===== src/rtl/isu_rc_arbiter_pkg.sv =====
// -----------------------------------------------------------------------------
// isu_rc_arbiter_pkg
//   Shared types and helpers for the ISU -> SRAM-controller request arbiter.
//   - cache_op_e          : cache operation encoding carried on the request bus
//   - is_refill()         : true for the two refill operations (priority class)
//   - arb_src_t           : source-port index wide enough for the largest arbiter
//   - ISU_RC_ARB_MAX_REQ  : upper bound on the number of requesting ports
// -----------------------------------------------------------------------------
package isu_rc_arbiter_pkg;

  localparam int ISU_RC_ARB_MAX_REQ = 8;

  typedef logic [$clog2(ISU_RC_ARB_MAX_REQ)-1:0] arb_src_t;

  typedef enum logic [2:0] {
    CACHE_OP_LOAD         = 3'd0,
    CACHE_OP_STORE        = 3'd1,
    CACHE_OP_LOAD_REFILL  = 3'd2,
    CACHE_OP_STORE_REFILL = 3'd3,
    CACHE_OP_WRITEBACK    = 3'd4,
    CACHE_OP_INVALIDATE   = 3'd5,
    CACHE_OP_FLUSH        = 3'd6,
    CACHE_OP_NOP          = 3'd7
  } cache_op_e;

  function automatic logic is_refill(input cache_op_e op);
    return (op == CACHE_OP_LOAD_REFILL) || (op == CACHE_OP_STORE_REFILL);
  endfunction

endpackage


===== src/rtl/isu_rc_arbiter_if.sv =====
// -----------------------------------------------------------------------------
// isu_rc_arbiter_if
//   Bundles the NUM_REQ-wide issue-port request side and the single SRAM
//   controller request side of the arbiter.
//   modport slave  : the arbiter (consumes req_*, drives req_ready and d_rc_*)
//   modport master : the environment (issue ports + SRAM controller)
//   Signals:
//     req_valid / req_ready          per-port handshake
//     req_channel_1hot_id, req_rob_id, req_op, req_set, req_way,
//     req_wbuf_id, req_refill_data   per-port request payload
//     d_rc_valid / d_rc_ready        controller handshake
//     d_rc_src_id                    winning port (response routing)
//     d_rc_*                         registered copy of the winning payload
//     arb_busy                       any request pending or output valid
// -----------------------------------------------------------------------------
interface isu_rc_arbiter_if #(
  parameter int  NUM_REQ         = 4,
  parameter type setWidth_t      = logic,
  parameter type wayIndexWidth_t = logic,
  parameter type wbufWidth_t     = logic,
  parameter type robWidth_t      = logic
);
  import isu_rc_arbiter_pkg::*;

  localparam int IDX_W = $clog2(NUM_REQ);

  // request side
  logic [NUM_REQ-1:0] req_valid;
  logic [NUM_REQ-1:0] req_ready;
  logic [2:0]         req_channel_1hot_id [NUM_REQ];
  robWidth_t          req_rob_id          [NUM_REQ];
  cache_op_e          req_op              [NUM_REQ];
  setWidth_t          req_set             [NUM_REQ];
  wayIndexWidth_t     req_way             [NUM_REQ];
  wbufWidth_t         req_wbuf_id         [NUM_REQ];
  logic [127:0]       req_refill_data     [NUM_REQ];

  // controller side
  logic               d_rc_valid;
  logic               d_rc_ready;
  logic [IDX_W-1:0]   d_rc_src_id;
  logic [2:0]         d_rc_channel_1hot_id;
  robWidth_t          d_rc_rob_id;
  cache_op_e          d_rc_op;
  setWidth_t          d_rc_set;
  wayIndexWidth_t     d_rc_way;
  wbufWidth_t         d_rc_wbuf_id;
  logic [127:0]       d_rc_refill_data;

  logic               arb_busy;

  modport slave (
    input  req_valid, req_channel_1hot_id, req_rob_id, req_op, req_set,
           req_way, req_wbuf_id, req_refill_data, d_rc_ready,
    output req_ready, d_rc_valid, d_rc_src_id, d_rc_channel_1hot_id,
           d_rc_rob_id, d_rc_op, d_rc_set, d_rc_way, d_rc_wbuf_id,
           d_rc_refill_data, arb_busy
  );

  modport master (
    output req_valid, req_channel_1hot_id, req_rob_id, req_op, req_set,
           req_way, req_wbuf_id, req_refill_data, d_rc_ready,
    input  req_ready, d_rc_valid, d_rc_src_id, d_rc_channel_1hot_id,
           d_rc_rob_id, d_rc_op, d_rc_set, d_rc_way, d_rc_wbuf_id,
           d_rc_refill_data, arb_busy
  );

endinterface


===== src/rtl/isu_rc_arbiter_rr_pick.sv =====
// -----------------------------------------------------------------------------
// isu_rc_arbiter_rr_pick
//   Combinational round-robin picker: returns the first set bit of vec_i at an
//   index >= ptr_i, wrapping around to index 0 if none is found above ptr_i.
//   Ports:
//     vec_i    in  N        candidate vector
//     ptr_i    in  clog2(N) round-robin start position
//     any_o    out 1        vec_i has at least one bit set
//     idx_o    out clog2(N) index of the chosen bit (0 when any_o=0)
//     onehot_o out N        one-hot of the chosen bit (0 when any_o=0)
// -----------------------------------------------------------------------------
module isu_rc_arbiter_rr_pick #(
  parameter int N = 4
) (
  input  logic [N-1:0]         vec_i,
  input  logic [$clog2(N)-1:0] ptr_i,
  output logic                 any_o,
  output logic [$clog2(N)-1:0] idx_o,
  output logic [N-1:0]         onehot_o
);
  localparam int W = $clog2(N);

  // Candidates at or above the pointer get first pick.
  logic [N-1:0] hi_vec;

  for (genvar gi = 0; gi < N; gi++) begin : g_hi
    assign hi_vec[gi] = vec_i[gi] & (W'(gi) >= ptr_i);
  end

  always_comb begin
    any_o    = |vec_i;
    idx_o    = '0;
    onehot_o = '0;
    // Scanning downward leaves the lowest index; the masked pass runs second
    // so an upper-half hit overrides the wrapped lowest bit.
    for (int k = N - 1; k >= 0; k--) begin
      if (vec_i[k]) idx_o = W'(k);
    end
    for (int k = N - 1; k >= 0; k--) begin
      if (hi_vec[k]) idx_o = W'(k);
    end
    if (any_o) onehot_o[idx_o] = 1'b1;
  end

endmodule


===== src/rtl/isu_rc_arbiter.sv =====
// -----------------------------------------------------------------------------
// isu_rc_arbiter
//   Shares the single SRAM controller request port among NUM_REQ issue ports.
//   Two round-robin classes: refill ops win over the rest, but after
//   STARVE_LIMIT consecutive refill grants with a non-refill request waiting,
//   the non-refill class is served once. One registered output stage gives a
//   1-cycle latency and full throughput while d_rc_ready stays high.
//   Ports:
//     clk                 in   clock
//     rst                 in   asynchronous reset, active-high
//     bus_if (slave)      request side + controller side, see isu_rc_arbiter_if
//     perf_grant_cnt_o    out  32b per port, accepts per port (wrapping)
//     perf_stall_cnt_o    out  32b, cycles with d_rc_valid & ~d_rc_ready
//   The two perf ports exist only when ISU_RC_ARB_PERF_CNT_EN is defined;
//   arbitration is identical either way.
// -----------------------------------------------------------------------------
module isu_rc_arbiter #(
  parameter int  NUM_REQ         = 4,
  parameter int  STARVE_LIMIT    = 8,
  parameter type setWidth_t      = logic,
  parameter type wayIndexWidth_t = logic,
  parameter type wbufWidth_t     = logic,
  parameter type robWidth_t      = logic
) (
  input  logic                clk,
  input  logic                rst,
`ifdef ISU_RC_ARB_PERF_CNT_EN
  output logic [31:0]         perf_grant_cnt_o [NUM_REQ],
  output logic [31:0]         perf_stall_cnt_o,
`endif
  isu_rc_arbiter_if.slave     bus_if
);
  import isu_rc_arbiter_pkg::*;

  localparam int         IDX_W      = $clog2(NUM_REQ);
  localparam logic [7:0] STARVE_MAX = 8'(STARVE_LIMIT);

  typedef struct packed {
    logic [2:0]       channel;
    robWidth_t        rob_id;
    cache_op_e        op;
    setWidth_t        set;
    wayIndexWidth_t   way;
    wbufWidth_t       wbuf_id;
    logic [127:0]     refill_data;
    logic [IDX_W-1:0] src_id;
  } rc_beat_t;

  // state
  rc_beat_t         beat_q, beat_d;
  logic             valid_q, valid_d;
  logic [IDX_W-1:0] ptr_rf_q, ptr_rf_d;
  logic [IDX_W-1:0] ptr_nr_q, ptr_nr_d;
  logic [7:0]       starve_cnt_q, starve_cnt_d;

  // arbitration
  logic [NUM_REQ-1:0] rf_vec, nr_vec, rf_1hot, nr_1hot, req_ready_w;
  logic               rf_any, nr_any, use_rf, win_any, adv, accept;
  logic [IDX_W-1:0]   rf_idx, nr_idx, win_idx;
  rc_beat_t           win_beat;

  function automatic logic [IDX_W-1:0] next_ptr(input logic [IDX_W-1:0] p);
    return (p == IDX_W'(NUM_REQ - 1)) ? '0 : p + 1'b1;
  endfunction

  for (genvar gi = 0; gi < NUM_REQ; gi++) begin : g_class
    assign rf_vec[gi] = bus_if.req_valid[gi] & is_refill(bus_if.req_op[gi]);
  end
  assign nr_vec = bus_if.req_valid & ~rf_vec;

  isu_rc_arbiter_rr_pick #(.N(NUM_REQ)) u_pick_rf (
    .vec_i    (rf_vec),
    .ptr_i    (ptr_rf_q),
    .any_o    (rf_any),
    .idx_o    (rf_idx),
    .onehot_o (rf_1hot)
  );

  isu_rc_arbiter_rr_pick #(.N(NUM_REQ)) u_pick_nr (
    .vec_i    (nr_vec),
    .ptr_i    (ptr_nr_q),
    .any_o    (nr_any),
    .idx_o    (nr_idx),
    .onehot_o (nr_1hot)
  );

  always_comb begin
    adv     = ~valid_q | bus_if.d_rc_ready;
    // Refill wins unless a non-refill request has waited through the limit.
    use_rf  = rf_any & (~nr_any | (starve_cnt_q < STARVE_MAX));
    win_any = use_rf ? rf_any : nr_any;
    win_idx = use_rf ? rf_idx : nr_idx;
    // No grant while reset is held, so nothing is accepted and then dropped.
    accept  = adv & win_any & ~rst;
    req_ready_w = '0;
    if (accept) req_ready_w = use_rf ? rf_1hot : nr_1hot;

    win_beat.channel     = bus_if.req_channel_1hot_id[win_idx];
    win_beat.rob_id      = bus_if.req_rob_id[win_idx];
    win_beat.op          = bus_if.req_op[win_idx];
    win_beat.set         = bus_if.req_set[win_idx];
    win_beat.way         = bus_if.req_way[win_idx];
    win_beat.wbuf_id     = bus_if.req_wbuf_id[win_idx];
    win_beat.refill_data = bus_if.req_refill_data[win_idx];
    win_beat.src_id      = win_idx;
  end

  always_comb begin
    beat_d       = beat_q;
    valid_d      = valid_q;
    ptr_rf_d     = ptr_rf_q;
    ptr_nr_d     = ptr_nr_q;
    starve_cnt_d = starve_cnt_q;

    if (accept) begin
      beat_d  = win_beat;
      valid_d = 1'b1;
      if (use_rf) ptr_rf_d = next_ptr(win_idx);
      else        ptr_nr_d = next_ptr(win_idx);
    end else if (adv) begin
      // Output drained with nothing new: drop valid, keep data for debug.
      valid_d = 1'b0;
    end

    if (!nr_any) begin
      starve_cnt_d = '0;
    end else if (accept) begin
      if (!use_rf)                          starve_cnt_d = '0;
      else if (starve_cnt_q != STARVE_MAX)  starve_cnt_d = starve_cnt_q + 8'd1;
    end
  end

  always_ff @(posedge clk or posedge rst) begin
    if (rst) begin
      beat_q       <= '0;
      valid_q      <= 1'b0;
      ptr_rf_q     <= '0;
      ptr_nr_q     <= '0;
      starve_cnt_q <= '0;
    end else begin
      beat_q       <= beat_d;
      valid_q      <= valid_d;
      ptr_rf_q     <= ptr_rf_d;
      ptr_nr_q     <= ptr_nr_d;
      starve_cnt_q <= starve_cnt_d;
    end
  end

  assign bus_if.req_ready            = req_ready_w;
  assign bus_if.d_rc_valid           = valid_q;
  assign bus_if.d_rc_src_id          = beat_q.src_id;
  assign bus_if.d_rc_channel_1hot_id = beat_q.channel;
  assign bus_if.d_rc_rob_id          = beat_q.rob_id;
  assign bus_if.d_rc_op              = beat_q.op;
  assign bus_if.d_rc_set             = beat_q.set;
  assign bus_if.d_rc_way             = beat_q.way;
  assign bus_if.d_rc_wbuf_id         = beat_q.wbuf_id;
  assign bus_if.d_rc_refill_data     = beat_q.refill_data;
  assign bus_if.arb_busy             = (|bus_if.req_valid) | valid_q;

`ifdef ISU_RC_ARB_PERF_CNT_EN
  logic [31:0] stall_cnt_q;

  for (genvar gi = 0; gi < NUM_REQ; gi++) begin : g_perf
    logic [31:0] grant_cnt_q;
    always_ff @(posedge clk or posedge rst) begin
      if (rst)                  grant_cnt_q <= '0;
      else if (req_ready_w[gi]) grant_cnt_q <= grant_cnt_q + 32'd1;
    end
    assign perf_grant_cnt_o[gi] = grant_cnt_q;
  end

  always_ff @(posedge clk or posedge rst) begin
    if (rst)                                 stall_cnt_q <= '0;
    else if (valid_q & ~bus_if.d_rc_ready)   stall_cnt_q <= stall_cnt_q + 32'd1;
  end
  assign perf_stall_cnt_o = stall_cnt_q;
`endif

endmodule


===== src/flat_wrapper.sv =====
// flat-port wrapper written by rule: the top's interface ports become plain ports
module isu_rc_arbiter_flat import isu_rc_arbiter_pkg::*;
#(
  parameter int  NUM_REQ         = 4,
  parameter int  STARVE_LIMIT    = 8,
  parameter type setWidth_t      = logic,
  parameter type wayIndexWidth_t = logic,
  parameter type wbufWidth_t     = logic,
  parameter type robWidth_t      = logic
)
  (clk, rst, bus_if_req_valid, bus_if_req_channel_1hot_id, bus_if_req_rob_id, bus_if_req_op, bus_if_req_set, bus_if_req_way, bus_if_req_wbuf_id, bus_if_req_refill_data, bus_if_d_rc_ready, bus_if_req_ready, bus_if_d_rc_valid, bus_if_d_rc_src_id, bus_if_d_rc_channel_1hot_id, bus_if_d_rc_rob_id, bus_if_d_rc_op, bus_if_d_rc_set, bus_if_d_rc_way, bus_if_d_rc_wbuf_id, bus_if_d_rc_refill_data, bus_if_arb_busy);
  isu_rc_arbiter_if #(.NUM_REQ(NUM_REQ), .setWidth_t(setWidth_t), .wayIndexWidth_t(wayIndexWidth_t), .wbufWidth_t(wbufWidth_t), .robWidth_t(robWidth_t)) bus_if_i ();
  input  logic clk;
  input  logic rst;
  input wire logic [$bits(bus_if_i.req_valid)-1:0] bus_if_req_valid;
  input wire logic [$bits(bus_if_i.req_channel_1hot_id)-1:0] bus_if_req_channel_1hot_id;
  input wire logic [$bits(bus_if_i.req_rob_id)-1:0] bus_if_req_rob_id;
  input wire logic [$bits(bus_if_i.req_op)-1:0] bus_if_req_op;
  input wire logic [$bits(bus_if_i.req_set)-1:0] bus_if_req_set;
  input wire logic [$bits(bus_if_i.req_way)-1:0] bus_if_req_way;
  input wire logic [$bits(bus_if_i.req_wbuf_id)-1:0] bus_if_req_wbuf_id;
  input wire logic [$bits(bus_if_i.req_refill_data)-1:0] bus_if_req_refill_data;
  input wire logic [$bits(bus_if_i.d_rc_ready)-1:0] bus_if_d_rc_ready;
  output wire logic [$bits(bus_if_i.req_ready)-1:0] bus_if_req_ready;
  output wire logic [$bits(bus_if_i.d_rc_valid)-1:0] bus_if_d_rc_valid;
  output wire logic [$bits(bus_if_i.d_rc_src_id)-1:0] bus_if_d_rc_src_id;
  output wire logic [$bits(bus_if_i.d_rc_channel_1hot_id)-1:0] bus_if_d_rc_channel_1hot_id;
  output wire logic [$bits(bus_if_i.d_rc_rob_id)-1:0] bus_if_d_rc_rob_id;
  output wire logic [$bits(bus_if_i.d_rc_op)-1:0] bus_if_d_rc_op;
  output wire logic [$bits(bus_if_i.d_rc_set)-1:0] bus_if_d_rc_set;
  output wire logic [$bits(bus_if_i.d_rc_way)-1:0] bus_if_d_rc_way;
  output wire logic [$bits(bus_if_i.d_rc_wbuf_id)-1:0] bus_if_d_rc_wbuf_id;
  output wire logic [$bits(bus_if_i.d_rc_refill_data)-1:0] bus_if_d_rc_refill_data;
  output wire logic [$bits(bus_if_i.arb_busy)-1:0] bus_if_arb_busy;
  assign bus_if_i.req_valid = bus_if_req_valid;
  assign bus_if_i.req_channel_1hot_id = {>>{bus_if_req_channel_1hot_id}};
  assign bus_if_i.req_rob_id = {>>{bus_if_req_rob_id}};
  assign bus_if_i.req_op = {>>{bus_if_req_op}};
  assign bus_if_i.req_set = {>>{bus_if_req_set}};
  assign bus_if_i.req_way = {>>{bus_if_req_way}};
  assign bus_if_i.req_wbuf_id = {>>{bus_if_req_wbuf_id}};
  assign bus_if_i.req_refill_data = {>>{bus_if_req_refill_data}};
  assign bus_if_i.d_rc_ready = bus_if_d_rc_ready;
  assign bus_if_req_ready = bus_if_i.req_ready;
  assign bus_if_d_rc_valid = bus_if_i.d_rc_valid;
  assign bus_if_d_rc_src_id = bus_if_i.d_rc_src_id;
  assign bus_if_d_rc_channel_1hot_id = bus_if_i.d_rc_channel_1hot_id;
  assign bus_if_d_rc_rob_id = bus_if_i.d_rc_rob_id;
  assign bus_if_d_rc_op = bus_if_i.d_rc_op;
  assign bus_if_d_rc_set = bus_if_i.d_rc_set;
  assign bus_if_d_rc_way = bus_if_i.d_rc_way;
  assign bus_if_d_rc_wbuf_id = bus_if_i.d_rc_wbuf_id;
  assign bus_if_d_rc_refill_data = bus_if_i.d_rc_refill_data;
  assign bus_if_arb_busy = bus_if_i.arb_busy;
  isu_rc_arbiter #(.NUM_REQ(NUM_REQ), .STARVE_LIMIT(STARVE_LIMIT), .setWidth_t(setWidth_t), .wayIndexWidth_t(wayIndexWidth_t), .wbufWidth_t(wbufWidth_t), .robWidth_t(robWidth_t)) u_core (.clk(clk), .rst(rst), .bus_if(bus_if_i));
endmodule

===== config.mk =====
export PLATFORM = ihp-sg13g2
export DESIGN_NAME = isu_rc_arbiter_flat
export DESIGN_NICKNAME = d
export VERILOG_FILES = /design/src/rtl/isu_rc_arbiter_pkg.sv /design/src/rtl/isu_rc_arbiter_if.sv /design/src/rtl/isu_rc_arbiter_rr_pick.sv /design/src/rtl/isu_rc_arbiter.sv /design/src/flat_wrapper.sv
export SDC_FILE = /design/constraint.sdc
export NUM_CORES = 1
export LEC_CHECK = 0
export ABC_AREA = 1
export BUFFER_PORTS_ARGS = -buffer_cell sg13g2_buf_4
export CORE_MARGIN = 17
export CORE_UTILIZATION = 39
export DETAILED_ROUTE_END_ITERATION = 10
export PLACE_DENSITY = 0.67
export SYNTH_ARGS = -nofsm -noshare
export SYNTH_HDL_FRONTEND = slang
export SYNTH_SLANG_ARGS = --single-unit

===== constraint.sdc =====
create_clock -name clk -period 9.5 [get_ports clk]
set_input_delay 0.95 -clock clk [delete_from_list [all_inputs] [get_ports clk]]
set_output_delay 0.95 -clock clk [all_outputs]
set_load 0.01 [all_outputs]

Word-level counts from Yosys, hierarchy flattened. Cells that the tools add are included.

Add/subtract/negate cells: 2. $lt $le $gt $ge: 12. Eq/ne operators: 12. Mux-type cells: 52. Bitwise gates (word level): 23. Reduce and logical (&&, ||, !) cells: 13.

Operator list (number): binary-select mux 128 bit (select 2 bit) (1); 2-to-1 mux 128 bit (2); 2-to-1 mux 2 bit (16); 2-to-1 mux 8 bit (4); == test 3 x 2 -> 1 bit (second input constant) (8); 2-to-1 mux 4 bit (4); bitwise AND 1 bit (13); 2-to-1 mux 1 bit (13); binary-select mux 3 bit (select 2 bit) (2); 2-to-1 mux 3 bit (4); OR reduction 4 bit (3); adder 8 x 1 -> 8 bit (second input constant) (1); binary-select mux 1 bit (select 2 bit) (4); >= comparator 1 x 2 -> 1 bit (first input constant) (4); less-than comparator 8 x 4 -> 1 bit (second input constant) (1); inequality test 8 x 4 -> 1 bit (second input constant) (1); less-than comparator 2 x 3 -> 1 bit (second input constant) (2); AND reduction 2 bit (3); bitwise AND 4 bit (1); demux 1 bit (select 2 bit) (2); >= comparator 2 x 1 -> 1 bit (second input constant) (2); >= comparator 2 bit (first input constant) (2); logical OR 1 bit (4); NOT 1 bit (4); 10 further kinds (13).

Bits in registers: 153. Output and inout port bits: 146. Logic and storage cells: 126.

Logic depth before layout (Yosys ltp). Gate-level depths: netlist (run 1).

Word-level depth: 19. Gate-level depth with buffers: 17. Mapped depth without buffers: 14.

Cells and area by module. Synthesis (run 1) repeated with hierarchy kept, for this count alone.

Cells, all modules: 1923. Area, all modules: 22874.1 um2.

Modules (own cells, without submodules): isu_rc_arbiter (instances 1, cells each 1868, area an instance 22369.7 um2, seq. area each 7299.3 um2); isu_rc_arbiter_rr_pick (u_core.u_pick_nr) (instances 1, cells each 28, area an instance 254.0 um2, seq. area each 0.0 um2); isu_rc_arbiter_rr_pick (u_core.u_pick_rf) (instances 1, cells each 27, area an instance 250.4 um2, seq. area each 0.0 um2).

Least setup slack after synthesis (run 1). OpenSTA, ideal clock, no wires.

Kind: in2out. Start point: in rst. End point: out bus_if_req_ready[0]. Arrival time: 3982 ps. Required time: 8550 ps. Setup slack: 4568 ps. Stages on the path: 8. Path buffers: 1. Cell sequence: inv_1 > o21ai_1 > a21oi_1 > buf_4 > inv_4 > nor2_1 > nand2_1 > o21ai_1.

Cells in the longest elaborated chain, start to end: 3.

Ends and longest elaborated chain: from (decl) (line flat_wrapper.sv:14) `input logic rst;`; NOT 1 bit (line isu_rc_arbiter.sv:94) `accept = adv & win_any & ~rst;`; bitwise AND 1 bit (line isu_rc_arbiter.sv:94); 2-to-1 mux 4 bit (line isu_rc_arbiter.sv:96) `if (accept) req_ready_w = use_rf ? rf_1hot : nr_1hot;`; to (decl) (line flat_wrapper.sv:24) `output wire logic [$bits(bus_if_i.req_ready)-1:0] bus_if_req_ready;`.

No other way between the ends.

Final worst setup path (run 1).
Start point: in bus_if_req_op[11]. End point: out bus_if_req_ready[0].

Cells in the longest elaborated chain, start to end: 17. Elaborated cells between the ends (all ways): 40.

Ends and longest elaborated chain: from (decl) (line flat_wrapper.sv:18) `input wire logic [$bits(bus_if_i.req_op)-1:0] bus_if_req_op;`; == test 3 x 2 -> 1 bit (line isu_rc_arbiter_pkg.sv:27) `return (op == CACHE_OP_LOAD_REFILL) || (op == CACHE_OP_STORE_REFILL);`; logical OR 1 bit * (line isu_rc_arbiter_pkg.sv:27); bitwise AND 1 bit * (line isu_rc_arbiter.sv:67) `assign rf_vec[gi] = bus_if.req_valid[gi] & is_refill(bus_if.req_op[gi]);`; NOT 4 bit (line isu_rc_arbiter.sv:69) `assign nr_vec = bus_if.req_valid & ~rf_vec;`; bitwise AND 4 bit (line isu_rc_arbiter.sv:69); 2-to-1 mux 2 bit (line isu_rc_arbiter_rr_pick.sv:37) `if (vec_i[k]) idx_o = W'(k);`; 2-to-1 mux 2 bit (4 in series) (line isu_rc_arbiter_rr_pick.sv:40) `if (hi_vec[k]) idx_o = W'(k);`; less-than comparator 2 x 3 -> 1 bit (implied by the code) / >= comparator 2 x 1 -> 1 bit (equally long branches) (line isu_rc_arbiter_rr_pick.sv:42) `if (any_o) onehot_o[idx_o] = 1'b1;`; logical AND 1 bit (implied by the code) (line isu_rc_arbiter_rr_pick.sv:42); 2-to-1 mux 1 bit (implied by the code) (line isu_rc_arbiter_rr_pick.sv:42); demux 1 bit (select 2 bit) (line isu_rc_arbiter_rr_pick.sv:42); 2-to-1 mux 4 bit (line isu_rc_arbiter_rr_pick.sv:42); 2-to-1 mux 4 bit (line isu_rc_arbiter.sv:96); 2-to-1 mux 4 bit * (line isu_rc_arbiter.sv:96).

Every way passes the cells marked *; elsewhere a longest branch is shown, timed or not.

==> results by group, run 1 <==
Run status
  • Status: complete, but fails checks
  • Violated checks: max-fanout violations

Floorplan
  • Total core area: 0.0518 mm²
  • Rows: 60
  • Effective utilization at floorplan: 39.4%
  • Die Ht: 263 µm
  • Die area: between 0.06 and 0.07 mm²
  • Tap cells: 0
  • IO Pins: slightly above 700
  • Die width: between 200 and 300 µm

Power
  • Pwr/cell area: 94.1 mW/mm²
  • Pleak: approximately 1500 nW
  • VDD IR max: 0.00232 V
  • Pwr Total: 3.02 mW

Placement
  • GPL Wtd Cong: 0.650
  • Hpwl dp: around 69 mm
  • I/O Buffers: a little over 700

Clock network
  • # hold bufs at CTS: 0
  • H-tree levels: 5
  • Setup Buffers After CTS: 0
  • CTS tree: done
  • Post_cts resized: 0
  • Clock root buffer: buf_8
  • Clock transition at the registers of the reported paths: 20 ps
  • Cts bufs inserted: 49
  • Max clock buf depth: 3
  • Clock Latency Late Sink: about 370 ps
  • CTS Sinks: ~150

Synthesis
  • Top post-synthesis cells by area: dfrbpq_1 36%, nand2b_1 17%, nand3_1 16%
  • Post-synth top area share: 35.8%
  • Main combinational cell family by area after synthesis: simple AND/OR/NAND/NOR gates
  • Seq cells post-synth: roughly 150
  • Xor and xnor area share after synthesis: 0%
  • Mux share of post-synthesis cell area: 0%
  • Yosys warns: 1
  • Post-synthesis simple-gate area fraction: 52.6%
  • Synth area leader: dfrbpq_1
  • Synth cell types: 24
  • Syn nets: 2189
  • Gate Count Post-Synth: 1630
  • Syn Std Cell Area: 0.0204 mm²
  • Post-synthesis compound-gate area fraction: under 10%
  • Mapped Avg Cell Area: 12.5 µm²
  • Register area share after synthesis: 35.8%

Min path
  • Hold WC Path Type: reg -> reg

Detailed routing
  • Routed vias: 13800
  • Iter 0 DRT Violations: roughly 840
  • Drt pass-1 iters: 5
  • Number of vias per cell: approximately 5.6
  • Residual DRC: 0
  • Antenna-violating nets left: 0
  • Post-DR wirelength/cell: about 32 µm
  • Final WL: 79.2 mm

Global route
  • Antenna violations before repair: 0
  • Largest net degree at the start of global routing: 17
  • Routing usage on Metal3: 25.6%
  • Total grt overflow: 0
  • Number of global-route vias before repair: between 10000 and 15000
  • First-pass GRT wire length: 112 mm
  • Most Crowded Layer GR: Metal2
  • Global routing usage on Metal4: 0.355%
  • GR Layer Usage Metal2: 32.5%
  • Total track usage: 14.5%

Worst setup path
  • Worst Path Max Fanout: 7
  • Critical Path RT: between 8000 and 9000 ps
  • WP data arrival: approximately 2500 ps
  • Setup CP Type: in -> out
  • Kind of end point of the critical path: primary output
  • Startpoint types: primary input

Cells and area
  • Nets: 3016
  • Layout area overhead: 57.2%
  • Ant diodes: 0
  • Share of cells above drive strength 1: between 30 and 40%
  • Core Util, Final: 61.9%

Timing
  • Final Cycle Share: 36.6%
  • Slew @ Worst Pin: 299 ps
  • Final setup fails: 0
  • Setup TNS: 0 ps
  • Clock skew: 9.28 ps
  • RSZ-0062 raised after global routing: no
  • Final hold slack: a little under 300 ps
  • Worst rel slew slack: 88.1%
  • Max Freq: 288 MHz
  • Final Hold Fails: 0
  • Pins over their fanout limit: 1
  • Minimum clock period: between 3000 and 4000 ps
  • Pins Over Slew Limit: 0

Job
  • Max-cap violations: 0
## area by class of cell
type | count | area, µm²
clock inverter | 11 | 59.9
clock buffer | 49 | 1500
timing repair buffer | 893 | 11600
multi-input combinational | 1249 | 11000
fill | 2832 | 19700
inverter | 115 | 651
sequential | 149 | 7300
## cell usage in the layout, fill, tap and decap left out
master,n
nand4_1,4
a21o_1,1
a21oi_1,10
nor2_2,6
nand3_1,370
nand2b_2,1
buf_16,16
dfrbpq_1,149
buf_8,33
buf_1,189
nand2b_1,388
inv_4,3
inv_2,5
nor3_1,1
nor2_1,90
buf_4,704
a22oi_1,1
and2_1,2
nor2b_1,1
o21ai_1,14
nand3b_1,79
nand2_1,277
inv_1,118
nand2_2,4
## sequential cells by signal (all words and copies together) (netlist names)
signal	count
u_core.bus_if.d_rc_set	1
u_core.bus_if.d_rc_way	1
u_core.bus_if.d_rc_valid	1
u_core.bus_if.d_rc_src_id	2
u_core.bus_if.d_rc_refill_data	128
u_core.bus_if.d_rc_channel_1hot_id	3
u_core.ptr_nr_q	2
u_core.bus_if.d_rc_wbuf_id	1
u_core.ptr_rf_q	2
u_core.starve_cnt_q	4
u_core.bus_if.d_rc_rob_id	1
u_core.bus_if.d_rc_op	3
## power breakdown
part	internal, mW	total, mW	switching, mW
logic	0.529	1.05	0.519
clock network	0.503	0.740	0.236
registers	1.14	1.23	0.0876
total	2.18	3.02	0.843
## worst paths after layout
| path | slack (ps) | depth (start not counted) | endpoint | startpoint |
|---|---|---|---|---|
| setup / recovery | 6020 | 14 | bus_if_req_ready[0] | bus_if_req_op[11] |
| hold / removal | 290 | 2 | u_core.bus_if.d_rc_refill_data[9]$_DFFE_PP0P_ | u_core.bus_if.d_rc_refill_data[9]$_DFFE_PP0P_ |
| setup reg to reg | 6960 | 17 | u_core.bus_if.d_rc_refill_data[56]$_DFFE_PP0P_ | u_core.ptr_nr_q[1]$_DFFE_PP0P_ |
| hold reg to reg | 290 | 2 | u_core.bus_if.d_rc_refill_data[9]$_DFFE_PP0P_ | u_core.bus_if.d_rc_refill_data[9]$_DFFE_PP0P_ |
| max in group asynchronous | 7260 | 7 | u_core.bus_if.d_rc_refill_data[106]$_DFFE_PP0P_ | rst |
| min in group asynchronous | 910 | 2 | u_core.bus_if.d_rc_refill_data[19]$_DFFE_PP0P_ | rst |
## cell families (layout without fill, tap and decap cells)
family | count (synthesis) | in the layout
simple gates | 1223 | 1223
buf+inv | 232 | 1068
flops | 149 | 149
compound gates | 26 | 26
## layer usage
metal   up-vias  wire length [µm]
Metal5        -               191
Metal4       10              2000
Metal3      283             39000
Metal2     6502             38000
Metal1     6986                 -
## synth_stat cells (all sizes together)
library cell / count
a21o: 1
a21oi: 10
a22oi: 1
and2: 2
buf: 117
dfrbpq: 149
inv: 115
nand2: 281
nand2b: 389
nand3: 370
nand3b: 79
nand4: 4
nor2: 96
nor2b: 1
nor3: 1
o21ai: 14
## worst max-delay path: stages
cell	delay, ps
buf_4	60
inv_4	30
nand3_1	140
o21ai_1	100
nor2_1	90
inv_1	40
o21ai_1	70
a21oi_1	270
inv_4	90
buf_1	150
nor2_1	160
nand2_1	120
o21ai_1	120
buf_4	130
## through the flow
stage	cells	area, µm²	setup slack [ps]
6_report	2466	32100	6020
3_5_place_dp	2406	30500	5980
4_1_cts	2466	32100	6070
5_1_grt	2466	32100	5890
2_1_floorplan	1630	20400	4570
3_3_place_gp	2406	30500	6120
(Power assumes the default switching activity.)
==> inputs of run 2 (changes only) <==
- clock period: 9.5 -> 3.3 ns (I/O delays scaled with it)
==> run 2 against run 1 <==
Critical endpoint is now u_core.bus_if.d_rc_refill_data[106]$_DFFE_PP0P_; largest cell class unchanged; first-iteration DRC count rose by 11%; sequential cell count did not move; global-route usage rose by 0.27 points; clock-buffer cell count did not move; core utilization rose by 0.13 points; hold slack got worse by 180 ps; sequential power rose to 2.9 times the previous value; setup slack got worse by 4900 ps; the flow still finishes with violations (max-fanout violations); critical path type is now reg -> reg; routed wire length rose by 1.0%; register-to-register slack got worse by 5900 ps; final cell count rose by 0.24%.
==> results by group, run 2 (synthesized netlist as in run 1, its figures left out) <==
Run status
  • Status: complete, but fails checks
  • Violated checks: max-fanout violations

Floorplan
  • Effective utilization at floorplan: 39.4%
  • Tap cells: 0
  • Die Ht: 263 µm
  • IO Pins: 705
  • Die area: 0.0691 mm²
  • Die width: 263 µm
  • Rows: 60
  • Total core area: 0.0518 mm²

Detailed routing
  • Metal4 routed WL: 2.89 mm
  • Routed vias: 13900
  • Number of vias per cell: 5.61
  • Metal3 WL: 39.8 mm
  • Wire length on Metal2: 36.8 mm
  • Drt pass-1 iters: 5
  • Post-DR wirelength/cell: 32.4 µm
  • Residual DRC: 0
  • Iter 0 DRT Violations: 930
  • Final WL: 80.0 mm
  • Antenna-violating nets left: 0

Worst setup path
  • RR Endpoint: u_core.bus_if.d_rc_refill_data[106]$_DFFE_PP0P_
  • R2R Path Start: u_core.ptr_nr_q[1]$_DFFE_PP0P_
  • Kind of end point of the critical path: register
  • Setup CP Type: reg -> reg
  • Worst path slowest cell: nand3_1
  • Startpoint types: register
  • Critical Path RT: 3550 ps
  • Critical Path Max Stage Delay: roughly 270 ps
  • Most used cell, CP: buf_1
  • Worst Path Max Fanout: 8
  • R2R cell count: 14
  • Cell chain of the critical path: inv_1 > o21ai_1 > nand2_1 > nand2_1 > nand3_1 > nand2_2 > buf_4 > buf_1 > buf_1 > buf_1 > buf_1 > nand2b_1 > nand3b_1 > nand3_1
  • WP data arrival: 2440 ps
  • Worst reg2reg setup slack: 1110 ps

Min path
  • Worst hold path startpoint: bus_if_d_rc_ready
  • WHS Path Cells: 2
  • Hold Path End: u_core.bus_if.d_rc_valid$_DFFE_PP0P_
  • Hold WC Path Type: in -> reg

Timing
  • Final Cycle Share: 66.4%
  • Final Hold Fails: 0
  • Pins Over Slew Limit: 0
  • RSZ-0062 raised after global routing: no
  • Clock skew: 6.40 ps
  • Final hold slack: 117 ps
  • Worst rel slew slack: slightly below 90%
  • Final setup fails: 0
  • Slew @ Worst Pin: 314 ps
  • Setup TNS: 0 ps
  • Max Freq: 456 MHz
  • Pins over their fanout limit: 1
  • Minimum clock period: 2190 ps

Power
  • VDD IR max: between 0.01 and 0.015 V
  • Pwr/cell area: 271 mW/mm²
  • Pleak: 1510 nW

Clock network
  • Setup Buffers After CTS: 0
  • Clock transition at the registers of the reported paths: approximately 30 ps
  • # hold bufs at CTS: 0
  • Max clock buf depth: 3
  • Clock root buffer: buf_8
  • Post_cts resized: 0
  • Clock Latency Late Sink: between 300 and 400 ps
  • Cts bufs inserted: 49
  • H-tree levels: 5
  • CTS tree: done
  • CTS Sinks: 149

Global route
  • Number of global-route vias before repair: between 10000 and 15000
  • Antenna violations before repair: 0
  • Largest net degree at the start of global routing: 17
  • Total grt overflow: 0
  • Total track usage: between 10 and 15%
  • First-pass GRT wire length: approximately 110 mm

Placement
  • Hpwl dp: 69.7 mm
  • GPL Wtd Cong: approximately 0.64
  • I/O Buffers: 704

Cells and area
  • Most common cell after layout, fill and taps aside: buf_4
  • Nets: 3022
  • Most frequent cells in the layout: 705 x buf_4, 388 x nand2b_1, 370 x nand3_1
  • Ant diodes: 0
  • Share of cells above drive strength 1: 31.6%
  • Max reg flops: approximately 130
  • Layout area overhead: 57.5%

Job
  • Max-cap violations: 0
run 2: final cells by class:
class | instances | area [µm²]
multi-input cells | 1249 | 11000
clock buffers | 49 | 1500
repair buffers | 899 | 11700
clock inverters | 11 | 59.9
fillers | 2817 | 19700
inverters | 115 | 653
flip-flops and latches | 149 | 7300
run 2: worst max-delay path by stage:
stage	slack [ps]	cells after the start	startpoint	end
CTS	1140	14	u_core.ptr_nr_q[1]$_DFFE_PP0P_	u_core.bus_if.d_rc_refill_data[55]$_DFFE_PP0P_
finish	1110	14	u_core.ptr_nr_q[1]$_DFFE_PP0P_	u_core.bus_if.d_rc_refill_data[106]$_DFFE_PP0P_
global route	860	14	u_core.ptr_nr_q[1]$_DFFE_PP0P_	u_core.bus_if.d_rc_refill_data[61]$_DFFE_PP0P_
detailed placement	770	15	bus_if_req_op[11]	u_core.bus_if.d_rc_refill_data[105]$_DFFE_PP0P_
floorplan	750	8	rst	bus_if_req_ready[0]
global placement	860	15	bus_if_req_op[11]	u_core.bus_if.d_rc_refill_data[105]$_DFFE_PP0P_
run 2: routing by layer:
layer | share of wire, % | vias to the layer above | track usage [%]
Metal1 | - | 7000 | -
Metal2 | 46 | 6471 | 32.3
Metal3 | 50 | 373 | 26.2
Metal4 | 3.6 | 16 | 0.779
Metal5 | 0.65 | - | 0.300
run 2: worst max-delay path, delay by kind of cell (launching register included):
kind | cells | cell delay [ps]
AND/OR/NAND/NOR | 7 | 820
buffers and inverters | 6 | 910
flip-flops | 1 | 190
AO/OA/AOI/OAI | 1 | 130
run 2: where the power goes:
| group | total, mW | switching, mW | internal [mW] |
|---|---|---|---|
| clock network | 2.13 | 0.681 | 1.45 |
| logic | 3.04 | 1.51 | 1.53 |
| registers | 3.55 | 0.255 | 3.30 |
run 2: stage by stage:
step	instance area (µm²)	worst slack [ps]	std cells	power (mW)	util, %
2_1_floorplan	20400	748	1630	5.02	-
3_3_place_gp	30600	856	2412	6.58	59.0
3_5_place_dp	30600	766	2412	6.60	59.0
4_1_cts	32200	1140	2472	8.74	62.1
5_1_grt	32200	858	2472	9.14	62.1
6_report	32200	1110	2472	8.72	62.1
==> inputs of run 3 (changes only) <==
- clock period: 3.3 -> 2.15 ns (I/O delays scaled with it)
==> run 3 against run 2 <==
The flow still finishes with violations (max-fanout violations); design area rose by 1.4%; sequential share of layout area is 0.31 points lower; die area unchanged; clock skew decreased by 1.7 ps; clock power is 52% higher; critical path type is now reg -> out; critical endpoint is now bus_if_req_ready[3].
==> results by group, run 3 (synthesized netlist as in run 1, its figures left out) <==
Global route
  • Number of global-route vias before repair: 14600
  • First-pass GRT wire length: 113 mm
  • Total grt overflow: 0
  • Largest net degree at the start of global routing: 17
  • Total track usage: 14.6%
  • Antenna violations before repair: 0

Worst setup path
  • R2R Path Start: u_core.ptr_nr_q[1]$_DFFE_PP0P_
  • Cell chain of the critical path: inv_1 > o21ai_1 > nand2_1 > nand2_1 > nand3_1 > nand2_2 > buf_8 > buf_2 > buf_2 > nand2_1 > nor2_1 > buf_4
  • Critical Path Max Stage Delay: 190 ps
  • Setup CP Type: reg -> out
  • Kind of end point of the critical path: primary output
  • Critical Path RT: 1930 ps
  • R2R cell count: 15
  • WP data arrival: 1790 ps
  • Most used cell, CP: nand2_1
  • Worst reg2reg setup slack: 380 ps
  • Worst path slowest cell: dfrbpq_1
  • Worst Path Max Fanout: 8
  • RR Endpoint: u_core.bus_if.d_rc_refill_data[95]$_DFFE_PP0P_
  • Startpoint types: register

Cells and area
  • Most frequent cells in the layout: 707 x buf_4, 388 x nand2b_1, 370 x nand3_1
  • Nets: 3054
  • Core Util, Final: 62.9%
  • Share of cells above drive strength 1: 32.4%
  • Layout area overhead: 59.7%
  • Fillers: 2815
  • Non-Filler Instances: 2504
  • Ant diodes: 0
  • Max reg flops: roughly 130
  • Most common cell after layout, fill and taps aside: buf_4

Floorplan
  • Rows: 60
  • Tap cells: 0
  • IO Pins: a little over 700
  • Die area: ~0.069 mm²
  • Total core area: between 0.05 and 0.06 mm²
  • Die Ht: 263 µm
  • Effective utilization at floorplan: 39.4%
  • Die width: 263 µm

Run status
  • Violated checks: max-fanout violations
  • Status: complete, but fails checks

Timing
  • Pins Over Slew Limit: 0
  • Final Cycle Share: around 93%
  • Worst rel slew slack: about nine tenths
  • Clock skew: 4.72 ps
  • Minimum clock period: 2000 ps
  • Max Freq: 500 MHz
  • Setup TNS: 0 ps
  • Pins over their fanout limit: 1
  • Final setup fails: 0
  • RSZ-0062 raised after global routing: no
  • Final Hold Fails: 0
  • Slew @ Worst Pin: around 280 ps

Detailed routing
  • Post-DR wirelength/cell: 31.9 µm
  • Drt pass-1 iters: 5
  • Routed vias: 13900
  • Residual DRC: 0
  • Final WL: 79.9 mm
  • Number of vias per cell: 5.57
  • Antenna-violating nets left: 0
  • Iter 0 DRT Violations: around 900

Placement
  • I/O Buffers: ~700
  • Placed instance count: 2439
  • GPL Wtd Cong: 0.624
  • Hpwl dp: 69.9 mm

Clock network
  • Clock root buffer: buf_8
  • Cts bufs inserted: 49
  • CTS tree: done
  • CTS Sinks: 149
  • H-tree levels: 5
  • Post_cts resized: 0
  • Max clock buf depth: 3
  • Clock transition at the registers of the reported paths: 30 ps
  • Clock Latency Late Sink: 370 ps

Power
  • Pwr/cell area: 414 mW/mm²
  • VDD IR max: 0.0222 V
  • Pwr Total: between 10 and 15 mW
  • Pleak: 1480 nW

Min path
  • Hold WC Path Type: in -> async

Job
  • Max-cap violations: 0
-- run 3: how the worst max path moves through the flow --
stage | from | to | slack (ps) | cells past startpoint
CTS | u_core.ptr_rf_q[1]$_DFFE_PP0P_ | bus_if_req_ready[3] | 120 | 12
global placement | bus_if_req_op[11] | u_core.bus_if.d_rc_refill_data[90]$_DFFE_PP0P_ | 210 | 16
global route | u_core.ptr_nr_q[1]$_DFFE_PP0P_ | bus_if_req_ready[3] | 0.5 | 12
finish | u_core.ptr_nr_q[1]$_DFFE_PP0P_ | bus_if_req_ready[3] | 150 | 12
detailed placement | bus_if_req_op[11] | u_core.bus_if.d_rc_refill_data[13]$_DFFE_PP0P_ | 130 | 19
floorplan | rst | bus_if_req_ready[0] | 410 | 8
-- run 3: layout make-up --
type	count	area [µm²]	share of cell area, %
sequential	149	7300	22.4
clock inverter	11	59.9	0.184
multi-input combinational	1249	11000	33.7
timing repair buffer	931	12100	37.1
clock buffer	49	1500	4.61
inverter	115	657	2.01
-- run 3: timing repair --
action / CTS / global route
hold endpoints to repair: 1 / 0
setup buffers: 0 / 4
setup endpoints to repair: 0 / 1
hold buffers: 1 / 0
-- run 3: worst max-delay path, delay by kind of cell (launching register included) --
family	cells	cell delay, ps
and+or+nand+nor	6	560
buffers and inverters	5	550
DFF	1	190
AOI/OAI and AO/OA	1	120
-- run 3: stage by stage --
stage                     cell area [µm²]  setup WS, ps  hold slack [ps]
after floorplan                     20400           414              275
after global placement              31000           208              286
after detailed placement            31000           125              286
after CTS                           32600           119             56.8
after global routing                32600         0.495             49.5
final                               32600           149             81.3
-- run 3: where the power goes --
part | switching [mW] | internal [mW]
Clock | 1.02 | 2.22
Combinational | 2.36 | 2.46
Sequential | 0.372 | 5.06
-- run 3: per-layer routing --
| layer | vias up | GRT usage, % | wire length (µm) |
|---|---|---|---|
| Metal1 | 7070 | - | - |
| Metal2 | 6550 | 32.8 | 38200 |
| Metal3 | 322 | 25.9 | 39500 |
| Metal4 | 6 | 0.218 | 2220 |
| Metal5 | - | 0 | 19 |
